==> src/rtl/tohost_monitor.sv <==
// Test-run supervisor: holds the CPU in reset, then watches CSR writes to the
// tohost address and records pass/fail/timeout with a RUN-cycle count.
module tohost_monitor #(
  parameter int unsigned  RESET_HOLD_CYCLES = 30,
  parameter int unsigned  TIMEOUT_CYCLES    = 10000,
  parameter logic [11:0]  TOHOST_ADDR       = 12'h51e
) (
  input  logic        clk,
  input  logic        rst,
  input  logic        start,
  input  logic        csr_we,
  input  logic [11:0] csr_addr,
  input  logic [31:0] csr_wdata,
  output logic        cpu_rst,
  output logic        busy,
  output logic        done,
  output logic        pass,
  output logic        fail,
  output logic        timeout,
  output logic [30:0] fail_code,
  output logic [31:0] cycle_count
);

  localparam logic [31:0] HOLD_LAST = 32'(RESET_HOLD_CYCLES - 1);
  localparam logic [31:0] TO_LAST   = 32'(TIMEOUT_CYCLES - 1);

  typedef enum logic [1:0] {
    S_HOLD = 2'd0,
    S_RUN  = 2'd1,
    S_DONE = 2'd2
  } state_e;

  state_e      state_q, state_d;
  logic [31:0] hold_cnt_q, hold_cnt_d;
  logic [1:0]  sync_q;
  logic        cpu_rst_q, cpu_rst_d;
  logic        busy_q, busy_d;
  logic        done_q, done_d;
  logic        pass_q, pass_d;
  logic        fail_q, fail_d;
  logic        timeout_q, timeout_d;
  logic [30:0] fail_code_q, fail_code_d;
  logic [31:0] cycle_count_q, cycle_count_d;
  logic        complete;

  assign complete = csr_we && (csr_addr == TOHOST_ADDR) && csr_wdata[0];

  // Reset release is only trusted once it has passed through two flops.
  always_ff @(posedge clk or negedge rst) begin
    if (!rst) sync_q <= 2'b00;
    else      sync_q <= {sync_q[0], 1'b1};
  end

  always_ff @(posedge clk or negedge rst) begin
    if (!rst) begin
      state_q       <= S_HOLD;
      hold_cnt_q    <= '0;
      cpu_rst_q     <= 1'b1;
      busy_q        <= 1'b1;
      done_q        <= 1'b0;
      pass_q        <= 1'b0;
      fail_q        <= 1'b0;
      timeout_q     <= 1'b0;
      fail_code_q   <= '0;
      cycle_count_q <= '0;
    end else begin
      state_q       <= state_d;
      hold_cnt_q    <= hold_cnt_d;
      cpu_rst_q     <= cpu_rst_d;
      busy_q        <= busy_d;
      done_q        <= done_d;
      pass_q        <= pass_d;
      fail_q        <= fail_d;
      timeout_q     <= timeout_d;
      fail_code_q   <= fail_code_d;
      cycle_count_q <= cycle_count_d;
    end
  end

  always_comb begin
    state_d       = state_q;
    hold_cnt_d    = hold_cnt_q;
    cpu_rst_d     = cpu_rst_q;
    busy_d        = busy_q;
    done_d        = done_q;
    pass_d        = pass_q;
    fail_d        = fail_q;
    timeout_d     = timeout_q;
    fail_code_d   = fail_code_q;
    cycle_count_d = cycle_count_q;

    if (start) begin
      state_d     = S_HOLD;
      hold_cnt_d  = '0;
      cpu_rst_d   = 1'b1;
      busy_d      = 1'b1;
      done_d      = 1'b0;
      pass_d      = 1'b0;
      fail_d      = 1'b0;
      timeout_d   = 1'b0;
      fail_code_d = '0;
    end else begin
      case (state_q)
        S_HOLD: begin
          if (hold_cnt_q == HOLD_LAST) begin
            // Counter parks at its last value until the reset sync catches up.
            if (sync_q[1]) begin
              state_d       = S_RUN;
              cpu_rst_d     = 1'b0;
              cycle_count_d = '0;
            end
          end else begin
            hold_cnt_d = hold_cnt_q + 32'd1;
          end
        end
        S_RUN: begin
          if (complete) begin
            state_d     = S_DONE;
            busy_d      = 1'b0;
            done_d      = 1'b1;
            pass_d      = (csr_wdata[31:1] == 31'd0);
            fail_d      = (csr_wdata[31:1] != 31'd0);
            fail_code_d = csr_wdata[31:1];
          end else if (cycle_count_q == TO_LAST) begin
            state_d     = S_DONE;
            busy_d      = 1'b0;
            done_d      = 1'b1;
            timeout_d   = 1'b1;
            fail_code_d = '0;
          end else begin
            cycle_count_d = cycle_count_q + 32'd1;
          end
        end
        S_DONE: begin
        end
        default: begin
          state_d    = S_HOLD;
          hold_cnt_d = '0;
          cpu_rst_d  = 1'b1;
          busy_d     = 1'b1;
        end
      endcase
    end
  end

  assign cpu_rst     = cpu_rst_q;
  assign busy        = busy_q;
  assign done        = done_q;
  assign pass        = pass_q;
  assign fail        = fail_q;
  assign timeout     = timeout_q;
  assign fail_code   = fail_code_q;
  assign cycle_count = cycle_count_q;

endmodule

==> config.mk <==
export PLATFORM = ihp-sg13g2
export DESIGN_NAME = tohost_monitor
export DESIGN_NICKNAME = d
export VERILOG_FILES = /design/src/rtl/tohost_monitor.sv
export SDC_FILE = /design/constraint.sdc
export NUM_CORES = 1
export LEC_CHECK = 0
export ABC_AREA = 1
export BUFFER_PORTS_ARGS = -buffer_cell sg13g2_buf_2
export CAP_MARGIN = 40
export CORE_AREA = 18 18 213 216
export CTS_CLUSTER_SIZE = 5
export DETAILED_ROUTE_END_ITERATION = 7
export DIE_AREA = 0 0 231 234
export PLACE_DENSITY = 0.45
export SYNTH_ARGS = -nofsm -noshare
export SYNTH_HDL_FRONTEND = slang
export SYNTH_SLANG_ARGS = --single-unit
==> constraint.sdc <==
create_clock -name clk -period 3.8 [get_ports clk]
set_input_delay 0.19 -clock clk [delete_from_list [all_inputs] [get_ports clk]]
set_output_delay 0.19 -clock clk [all_outputs]
set_load 0.05 [all_outputs]
=== Word-level counts from Yosys, hierarchy flattened ===
Cells that the tools add are included.

* Equal/unequal tests: 17
* Multiplexer cells: 39
* Bitwise gates (word level): 1
* Reduce and logical (&&, ||, !) cells: 20
* $add $sub $neg: 2

{| class="wikitable"
|+ Operators by type and width
! cell !! number
|-
| $mux 32 || 6
|-
| $pmux 32 s2 || 2
|-
| $mux 31 || 4
|-
| $add 32x1->32 const B || 2
|-
| $eq 32x14->1 const B || 1
|-
| $eq 32x5->1 const B || 1
|-
| $logic_not 31->1 || 1
|-
| $reduce_bool 31->1 || 1
|-
| $mux 1 || 19
|-
| $eq 12x11->1 const B || 1
|-
| $ne 2x2->1 const B || 6
|-
| $mux 2 || 5
|-
| $ne 3x3->1 const B || 3
|-
| $reduce_and 2->1 || 4
|-
| $reduce_bool 2->1 || 4
|-
| $pmux 2 s3 || 1
|-
| $reduce_and 3->1 || 2
|-
| $reduce_and 6->1 || 1
|-
| $ne 2x1->1 const B || 2
|-
| $ne 4x4->1 const B || 1
|-
| $pmux 1 s2 || 2
|-
| $reduce_and 4->1 || 1
|-
| $reduce_or 2->1 || 2
|-
| $reduce_bool 3->1 || 1
|-
| other kinds (5) || 6
|}

* Logic and storage cells: 90
* Input bits: 48
* Output and inout bits: 69
* Register bits after elaboration: 105

=== Longest topological paths before layout ===
Gate-level depths: netlist (run 1).

* Depth in word-level cells: 6
* Mapped depth: 19
* Mapped depth without buffers: 19

=== Worst setup path after synthesis (run 1) ===
No wires, ideal clock.

* Kind: reg-to-reg
* Start point: reg cycle_count_q[0] (netlist: cycle_count[0])
* End point: reg cycle_count_q[31] (netlist: cycle_count[31])
* Path buffers: 0
* Clock period less this slack: 2.014 ns
* Arrival: 1.896 ns
* Cell stages (with the launch flop): 20
* Slack: 1.786 ns
* Required time: 3.682 ns
* Setup time: 0.118 ns
* Cell sequence: dfrbpq_1 -> nand2_1 -> nor2b_1 -> nand2_1 -> nor4_1 -> nand2_1 -> nor2_1 -> nand2_2 -> nor2_2 -> inv_1 -> nor2_1 -> inv_1 -> nor2_2 -> nand3_1 -> nor3_2 -> nand2_1 -> inv_1 -> nand3_1 -> nor2_1 -> nor2b_1

* Word-level cells in the longest chain between the ends: 4
* Elaborated cells on any way between the ends: 7
* Those cells by class: 1 x add/sub; 2 x eq/ne; 3 x mux; 1 x reduce/logical

{| class="wikitable"
|+ Ends and longest elaborated chain
! what !! line !! RTL
|-
| start, declared || 43 || <nowiki>logic [31:0] cycle_count_q, cycle_count_d;</nowiki>
|-
| start signal, assigned || 76 || <nowiki>cycle_count_q <= cycle_count_d;</nowiki>
|-
| $add 32x1->32 || 131 || <nowiki>cycle_count_d = cycle_count_q + 32'd1;</nowiki>
|-
| $mux 32 || 124 || <nowiki>end else if (cycle_count_q == TO_LAST) begin</nowiki>
|-
| $mux 32 || 117 || <nowiki>if (complete) begin</nowiki>
|-
| $pmux 32 s2 || 103 || <nowiki>case (state_q)</nowiki>
|}

Several ways; a longest one is shown, not always the timed one. The select of a mux whose other input is x is not followed.
A chain may end at the register's enable or synchronous reset.

=== Worst setup path after layout (run 1) ===
* Start point: reg cycle_count_q[0] (netlist: cycle_count[0])
* End point: reg fail_code_q[8] (netlist: fail_code[8])

* Word-level cells in the longest chain between the ends: 3

{| class="wikitable"
|+ Ends and longest elaborated chain
! what !! line !! RTL
|-
| $eq 32x14->1 || 124 ||
|-
| $reduce_bool 3->1 (no line) || - ||
|-
| $reduce_and 2->1 (no line) || - ||
|-
| end signal, assigned || 75 || <nowiki>fail_code_q <= fail_code_d;</nowiki>
|-
| end, declared || 42 || <nowiki>logic [30:0] fail_code_q, fail_code_d;</nowiki>
|}

No other way between the ends.

==> impl_metrics.tcl, run 1 <==
set metrics [dict create \
    dieWidth_um 231 \
    stdcell_area_um2 11300 \
    whs_ns 0.0655 \
    cts_tree "done" \
    cts.sinks 105 \
    nets 826 \
    hp-class "input pin to flip-flop" \
    dr.pass1.iters 4 \
    cp.required_ns 3.97 \
    ys_top_cells_by_area "dfrbpq_1 (55%), nor2_1 (6.8%), inv_1 (5.6%)" \
    crit_fanout 8 \
    post-place-ws_ns 1.51 \
    synthToLayoutAreaGrowth_pct 21.3 \
    routabilityCongestion 0.566 \
    drive_above_1_share_pct 19.0 \
    finalSetupTns_ns 0 \
    n_fill_cell 2623 \
    clk_pin_slew_ns 0.03 \
    start_util_pct 24.4 \
    ys_types 26 \
    grt_pass1_vias 4842 \
    post-route-util_pct 29.6 \
    violations "fanout limit" \
    overflow 0 \
    root_buffer "buf_8" \
    finalMaxSlewViolations 0 \
    hold_depth 3 \
    yosysMostFrequentCell "dfrbpq_1" \
    p_per_area_nw_per_um2 241 \
    io_pins 117 \
    detailed_place_hpwl_mm 17.1 \
    n_antenna_cell 0 \
    n_tap_cell 0 \
    gr-usage-metal2_pct 12.1 \
    total_leakage_power_nw 1720 \
    rsz0062_at_grt "no" \
    num_vias 4520 \
    fp-row-count 52 \
    cts_resized 0 \
    synth_common_cells "dfrbpq_1 (105), inv_1 (96), nor2_1 (87)" \
    die_h_um 234 \
    top_usage_layer "Metal2" \
    drc_errors 0 \
    critical_path_class "flip-flop to flip-flop" \
    antenna_found_initial 0 \
    synth-seq-cells 105 \
    tightest_slew_ns 0.417 \
    portBuffers 116 \
    dpl-instance-area_um2 10500 \
    grt_usage_pct 5.32 \
    slew-limit-headroom_pct 83.4 \
    cts_buffers 17 \
    grt.metal4_usage_pct 0 \
    cts_setup_buffers 0 \
    status "finished, violations left" \
    syn_area_per_cell_um2 15.0 \
    synth_cells 622 \
    timing.final.crit_share_pct 58.7 \
    grt_max_degree 17 \
    setup_viol 0 \
    ir_drop_uv 2740 \
    ys.flop_type "dfrbpq_1" \
    synth-seq-area-share_pct 55.1 \
    cp.arrival_ns 2.40 \
    synth_top_cell_by_area "dfrbpq_1" \
    start_kind "flip-flop" \
    coreArea_um2 38200 \
    cap_violations 0 \
    drv_fanout 1 \
    fin_skew_ns 0.00471 \
    netlist_area_um2 9330 \
    gr-usage-metal3_pct 9.48 \
    endpoint_kind "flip-flop" \
    min_period_ns 2.23 \
    yosysWarnings 1 \
    worst_slack_ns 1.57 \
    cts_buffer_depth 2 \
    yosysTopAreaCellShare_pct 55.1 \
    fmax_ghz 0.448 \
    hold_violations 0 \
    synth_nets 670 \
    htreeDepth 4 \
    dr.first_iter.drc_count 146 \
    clk_latency_ns 0.30 \
    vias_per_cell 5.77 \
    dieArea_um2 54100 \
    ant_nets 0 \
    grt_pass1_wl_mm 32.7 \
    routedWlPerCell_um 27.2 \
    hold_buffers 0 \
    routed_wl_mm 21.3 \
    rr_worst_depth 13 \
]
## where the power goes
group | switching [W] | internal, W
Combinational | 0.000134 | 0.0000544
Clock | 0.000336 | 0.000636
Sequential | 0.0000196 | 0.00155
Total | 0.000490 | 0.00224
## cells in the final DEF, fill, tap and decap left out, drive strengths merged
master and n:
nor2 92, a221oi 1, inv 104, dfrbpq 105
nand3 53, nor2b 17, tiehi 1, a21o 1
nor4 15, nor3 54, buf 172, a21oi 18
nand4 14, and3 6, nand2 68, nand2b 3
o21ai 53, a22oi 2, and2 4
## path summary, 6_finish.rpt
| kind | startpoint | endpoint | slack (ns) |
|---|---|---|---|
| max in group asynchronous | rst | cycle_count[15]$_DFFE_PN0P_ | 2.74 |
| hold reg to reg | sync_q[0]$_DFF_PN0_ | sync_q[1]$_DFF_PN0_ | 0.20 |
| hold / removal | csr_wdata[15] | fail_code[14]$_DFFE_PN0P_ | 0.07 |
| setup / recovery | cycle_count[0]$_DFFE_PN0P_ | fail_code[8]$_DFFE_PN0P_ | 1.57 |
| min in group asynchronous | rst | fail_code[14]$_DFFE_PN0P_ | 0.09 |
| setup reg to reg | cycle_count[0]$_DFFE_PN0P_ | fail_code[8]$_DFFE_PN0P_ | 1.57 |
## per-layer routing
metal,share of wire [%],wire length [µm]
Metal5,0,0
Metal4,0.27,58
Metal3,50,10600
Metal2,50,10600
## area by class of cell
class / instances / area (µm²) / area share, %
Clock inverter: 7 / 38.1 / 0.337
Tie cell: 1 / 7.26 / 0.0641
Timing Repair Buffer: 155 / 1340 / 11.8
Clock buffer: 17 / 749 / 6.62
Multi-Input combinational cell: 401 / 3510 / 31.0
Inverter: 97 / 530 / 4.68
Sequential cell: 105 / 5140 / 45.5
## per-stage QoR
| stage | power (W) | std cells |
|---|---|---|
| after detailed placement | 0.00177 | 759 |
| after global routing | 0.00282 | 783 |
| final | 0.00273 | 783 |
| after floorplan | 0.00168 | 622 |
| after CTS | 0.00276 | 783 |
| after global placement | 0.00178 | 759 |
## worst max-delay path, stage by stage (launching register included)
cell and delay (ns):
dfrbpq_1 0.19, nand2_1 0.08, nor2b_1 0.09, nand2_1 0.14, nand2b_1 0.12, nor4_1 0.36, nand2_1 0.11, nand2_1 0.18
buf_1 0.18, buf_1 0.16, buf_1 0.15, buf_1 0.18, nand3_1 0.10, o21ai_1 0.05
## sequential cells by signal (all words and copies together), names as in the netlist
| signal | flops |
|---|---|
| busy | 1 |
| cpu_rst | 1 |
| cycle_count | 32 |
| done | 1 |
| fail | 1 |
| fail_code | 31 |
| hold_cnt_q | 32 |
| pass | 1 |
| state_q | 2 |
| sync_q | 2 |
| timeout | 1 |
## kinds of logic after synthesis
kind of cell           count (synthesis)  share of synthesized area (%)
AO/OA/AOI/OAI                         75                           7.43
buffers and inverters                115                           7.17
flip-flops                           105                           55.1
other                                  1                         0.0778
AND/OR/NAND/NOR                      326                           30.2
(Power assumes the default switching activity.)
==> run 2, diff against run 1 <==
==> constraint.sdc (replaced) <==
create_clock -name clk -period 2.3 [get_ports clk]
set_input_delay 0.115 -clock clk [delete_from_list [all_inputs] [get_ports clk]]
set_output_delay 0.115 -clock clk [all_outputs]
set_load 0.05 [all_outputs]
==> impl_metrics.tcl, run 2 (synthesis gave the netlist of run 1 again) <==
set metrics [dict create \
    status "finished, violations left" \
    violations "fanout limit" \
    total_leakage_power_nw 1690 \
    drc_errors 0 \
    cap_violations 0 \
    grt_max_degree 17 \
    dieArea_um2 54100 \
    n_antenna_cell 0 \
    dieWidth_um 231 \
    overflow 0 \
    hold_path.startpoint "csr_wdata[24]" \
    cts_buffers 17 \
    post-place-ws_ns 0.144 \
    r2r-end "hold_cnt_q[29]$_DFFE_PN0P_" \
    antenna_found_initial 0 \
    n_fill_cell 2568 \
    grt_usage_pct 5.40 \
    crit_fanout 7 \
    finalMaxSlewViolations 0 \
    dr.pass1.iters 5 \
    placedCellCount 772 \
    hp-class "input pin to flip-flop" \
    n_tap_cell 0 \
    hold_violations 0 \
    start_util_pct 24.4 \
    final_cell_mix "buf_2 (119), dfrbpq_1 (105), inv_1 (103)" \
    cts_tree "done" \
    root_buffer "buf_8" \
    total_power_w 0.00455 \
    timing.final.crit_share_pct 89.3 \
    worst_slack_ns 0.245 \
    endpoint_kind "flip-flop" \
    cp.required_ns 2.48 \
    synthToLayoutAreaGrowth_pct 28.4 \
    cts_buffer_depth 2 \
    rr_worst_depth 15 \
    layout_commonest_cell "buf_2" \
    routed_wl_mm 21.6 \
    slew-limit-headroom_pct 86.6 \
    fp-row-count 52 \
    cp.arrival_ns 2.24 \
    ir_drop_uv 4860 \
    num_vias 4657 \
    rr_startpoint "hold_cnt_q[0]$_DFFE_PN0P_" \
    portBuffers 116 \
    fmax_ghz 0.487 \
    ant_nets 0 \
    drive_above_1_share_pct 18.6 \
    drv_fanout 1 \
    start_kind "input pin" \
    clk_latency_ns 0.30 \
    p_per_area_nw_per_um2 379 \
    routabilityCongestion 0.569 \
    vias_per_cell 5.60 \
    post-route-util_pct 31.4 \
    die_h_um 234 \
    clk_pin_slew_ns 0.03 \
    grt_pass1_vias 4947 \
    io_pins 117 \
    htreeDepth 4 \
    tightest_slew_ns 0.336 \
    instances_no_fill 832 \
    coreArea_um2 38200 \
    setup_viol 0 \
    nets 875 \
    detailed_place_hpwl_mm 17.0 \
    fin_skew_ns 0.00606 \
    routedWlPerCell_um 25.9 \
    dr.first_iter.drc_count 164 \
    hold_depth 3 \
    grt_pass1_wl_mm 33.2 \
    rrSetupSlack_ns 0.25 \
    cts.sinks 105 \
    whs_endpoint "fail_code[23]$_DFFE_PN0P_" \
    min_period_ns 2.05 \
    critical_path_class "input pin to flip-flop" \
]
[run 2: cell count changes in the layout (fill, tap and decap cells not counted)]
| cell | before | now |
|---|---|---|
| nor2b_2 | 2 | 3 |
| nor4_2 | 0 | 1 |
| nor2b_1 | 15 | 14 |
| buf_2 | 116 | 119 |
| buf_1 | 39 | 53 |
| nor4_1 | 15 | 14 |
| nand2_2 | 2 | 3 |
| nand2_1 | 66 | 65 |
| dlygate4sd3_1 | 0 | 32 |
[run 2: report_power, final]
group | switching (W) | internal (W)
sequential | 0.0000302 | 0.00256
clock | 0.000553 | 0.00105
combinational | 0.000229 | 0.000126
[run 2: worst max path at each step]
stage	startpoint	end	slack (ns)	cells after the start
after floorplan	cycle_count[0]$_DFFE_PN0P_	cycle_count[31]$_DFFE_PN0P_	0.29	19
after global placement	cycle_count[0]$_DFFE_PN0P_	cycle_count[31]$_DFFE_PN0P_	0.20	19
after detailed placement	cycle_count[1]$_DFFE_PN0P_	cycle_count[31]$_DFFE_PN0P_	0.14	19
after CTS	cycle_count[0]$_DFFE_PN0P_	cycle_count[31]$_DFFE_PN0P_	0.14	19
after global routing	cycle_count[0]$_DFFE_PN0P_	cycle_count[31]$_DFFE_PN0P_	-0.008	19
final	start	hold_cnt_q[29]$_DFFE_PN0P_	0.25	16
[run 2: worst max-delay path: stages]
cell           delay, ns
dlygate4sd3_1       0.37
buf_2               0.13
nor2_1              0.10
nand2_1             0.06
nor2b_1             0.16
nand4_1             0.22
nor3_2              0.16
nand4_1             0.21
nor3_2              0.13
nand3_1             0.14
buf_1               0.12
nor2_2              0.09
inv_2               0.05
nor3_2              0.09
nor2_1              0.06
nor2b_2             0.04
[run 2: cell type report]
class                      instances  area, µm²  area share (%)
inverter                          97        530            4.42
clock inverter                     7       38.1           0.318
timing repair buffer             204       1990            16.6
sequential                       105       5140            42.9
tie                                1       7.26          0.0606
clock buffer                      17        749            6.25
multi-input combinational        401       3530            29.4
[run 2: repair_timing]
item                                    CTS  global route
gates resized for setup                   0             3
setup buffers                             0             4
endpoints found under the hold margin    30             2
hold buffers                             30             2
endpoints found under the setup margin    0             7
[run 2: metrics by stage]
stage          instance area (µm²)  hold WS [ns]  TNS (ns)
6_report                     12000        0.0186         0
3_3_place_gp                 10600         0.184         0
4_1_cts                      11900       0.00183         0
2_1_floorplan                 9330         0.184         0
3_5_place_dp                 10600         0.184         0
5_1_grt                      12000      0.000609  -0.00814
[run 2: routing by layer]
layer   global-route usage (%)  up-vias  wire length (µm)
Metal1                       -     2539                 -
Metal2                    12.4     2090             10800
Metal3                    9.49       28             10600
Metal4                       0        0               109
Metal5                       0        -                 0
==> run 3, diff against run 2 <==
--- a/config.mk
+++ b/config.mk
@@ -7,11 +7,12 @@
 export LEC_CHECK = 0
 export ABC_AREA = 1
 export BUFFER_PORTS_ARGS = -buffer_cell sg13g2_buf_2
-export CAP_MARGIN = 40
+export CAP_MARGIN = 20
 export CORE_AREA = 18 18 213 216
 export CTS_CLUSTER_SIZE = 5
 export DETAILED_ROUTE_END_ITERATION = 7
 export DIE_AREA = 0 0 231 234
+export MAX_ROUTING_LAYER = Metal4
 export PLACE_DENSITY = 0.45
 export SYNTH_ARGS = -nofsm -noshare
 export SYNTH_HDL_FRONTEND = slang
==> impl_metrics.tcl, run 3 (synthesis gave the netlist of run 1 again) <==
set metrics [dict create \
    fin_skew_ns 0.00677 \
    finalMaxSlewViolations 0 \
    layout_commonest_cell "buf_2" \
    slew-limit-headroom_pct 87.3 \
    routed_wl_mm 21.6 \
    fp-row-count 52 \
    cts_buffers 17 \
    io_pins 117 \
    root_buffer "buf_8" \
    grt_pass1_vias 4991 \
    n_antenna_cell 0 \
    slowest_delay_ns 0.23 \
    critical_path.cell_chain "nand3_1, nor2_2, nand2_2, nor3_2, nand4_1, nor3_2, nand4_1, nor3_2, nand3_1, buf_1, nor2_2, inv_2, nor2_2, nor2_1, nor3_1" \
    hold_depth 3 \
    instances_no_fill 832 \
    synthToLayoutAreaGrowth_pct 28.4 \
    overflow 0 \
    cp.required_ns 2.47 \
    cts_buffer_depth 2 \
    antenna_found_initial 0 \
    ir_drop_uv 4900 \
    min_period_ns 2.06 \
    num_vias 4689 \
    cp.arrival_ns 2.23 \
    total_leakage_power_nw 1690 \
    crit_slowest_cell "dfrbpq_1" \
    placedCellCount 772 \
    nets 875 \
    die_h_um 234 \
    setup_viol 0 \
    htreeDepth 4 \
    drv_fanout 1 \
    start_kind "flip-flop" \
    ant_nets 0 \
    dr.pass1.iters 6 \
    n_tap_cell 0 \
    clk_latency_ns 0.30 \
    critPathBufInv 2 \
    crit_fanout 6 \
    final_cell_mix "buf_2 (119), dfrbpq_1 (105), inv_1 (103)" \
    rr_worst_depth 15 \
    fmax_ghz 0.486 \
    total_power_w 0.00455 \
    violations "fanout limit" \
    clk_pin_slew_ns 0.03 \
    cts_tree "done" \
    cap_violations 0 \
    worst-path-stages 15 \
    drc_errors 0 \
    finalSetupTns_ns 0 \
    grt_pass1_wl_mm 33.3 \
    vias_per_cell 5.64 \
    timing.final.crit_share_pct 89.5 \
    post-place-ws_ns 0.144 \
    cts.sinks 105 \
    dr.first_iter.drc_count 168 \
    grt_max_degree 17 \
    worst_slack_ns 0.242 \
    p_per_area_nw_per_um2 379 \
    dieWidth_um 231 \
    start_util_pct 24.4 \
    routedWlPerCell_um 26.0 \
    hold_violations 0 \
    grt_usage_pct 7.50 \
    dieArea_um2 54100 \
    hp-class "input pin to flip-flop" \
    critical_path_class "flip-flop to flip-flop" \
    coreArea_um2 38200 \
    tightest_slew_ns 0.317 \
    crit_family "simple AND/OR/NAND/NOR gates" \
    drive_above_1_share_pct 18.6 \
    detailed_place_hpwl_mm 17.0 \
    routabilityCongestion 0.716 \
    portBuffers 116 \
    status "finished, violations left" \
    endpoint_kind "flip-flop" \
]
==> run 3: cell counts in the layout (fill, tap and decap cells not counted) <==
No cell type changed its count.
==> run 3: cell type report <==
class,count,area (µm²)
multi-input combinational,401,3530
clock buffer,17,749
fill,2568,26200
sequential,105,5140
timing repair buffer,204,1990
tie,1,7.26
inverter,97,530
clock inverter,7,38.1
==> run 3: final timing paths <==
path	from	end	slack (ns)
max in group asynchronous	rst	cycle_count[25]$_DFFE_PN0P_	1.21
min	csr_wdata[24]	fail_code[23]$_DFFE_PN0P_	0.02
min reg2reg	sync_q[0]$_DFF_PN0_	sync_q[1]$_DFF_PN0_	0.19
max	hold_cnt_q[0]$_DFFE_PN0P_	hold_cnt_q[28]$_DFFE_PN0P_	0.24
min in group asynchronous	rst	fail_code[14]$_DFFE_PN0P_	0.37
max reg2reg	hold_cnt_q[0]$_DFFE_PN0P_	hold_cnt_q[28]$_DFFE_PN0P_	0.24
==> run 3: repair_timing <==
action / in CTS / in global routing
endpoints found under the hold margin: 30 / 2
endpoints found under the setup margin: 0 / 7
setup buffers: 0 / 4
gates resized for setup: 0 / 3
hold buffers: 30 / 2
==> run 3: worst reg2reg max path, stage delays in order, from the launching register on <==
cell and delay [ns]:
dfrbpq_1 0.23, nand3_1 0.13, nor2_2 0.10, nand2_2 0.08, nor3_2 0.10, nand4_1 0.21, nor3_2 0.15, nand4_1 0.21
nor3_2 0.13, nand3_1 0.14, buf_1 0.12, nor2_2 0.09, inv_2 0.05, nor2_2 0.06, nor2_1 0.04, nor3_1 0.07
==> run 3: through the flow <==
step                cell area [µm²]  utilization [%]  hold slack (ns)
finish                        12000             31.4           0.0158
global route                  12000             31.4          0.00141
CTS                           11900             31.2          0.00183
detailed placement            10600             27.8            0.184
global placement              10600             27.8            0.184
floorplan                      9330                -            0.184
==> run 3: per-layer routing <==
layer	wire length (µm)	part of all wire, %	vias to the layer above	global-route usage (%)
Metal1	-	-	2538	-
Metal2	10700	50	2122	12.5
Metal4	191	0.88	0	0
Metal5	0	0	-	-
Metal3	10700	49	29	9.45
==> run 3: where the power goes <==
| part | internal [W] | total, W | switching [W] |
|---|---|---|---|
| combinational | 0.000126 | 0.000356 | 0.000229 |
| clock | 0.00105 | 0.00161 | 0.000554 |
| sequential | 0.00256 | 0.00259 | 0.0000300 |
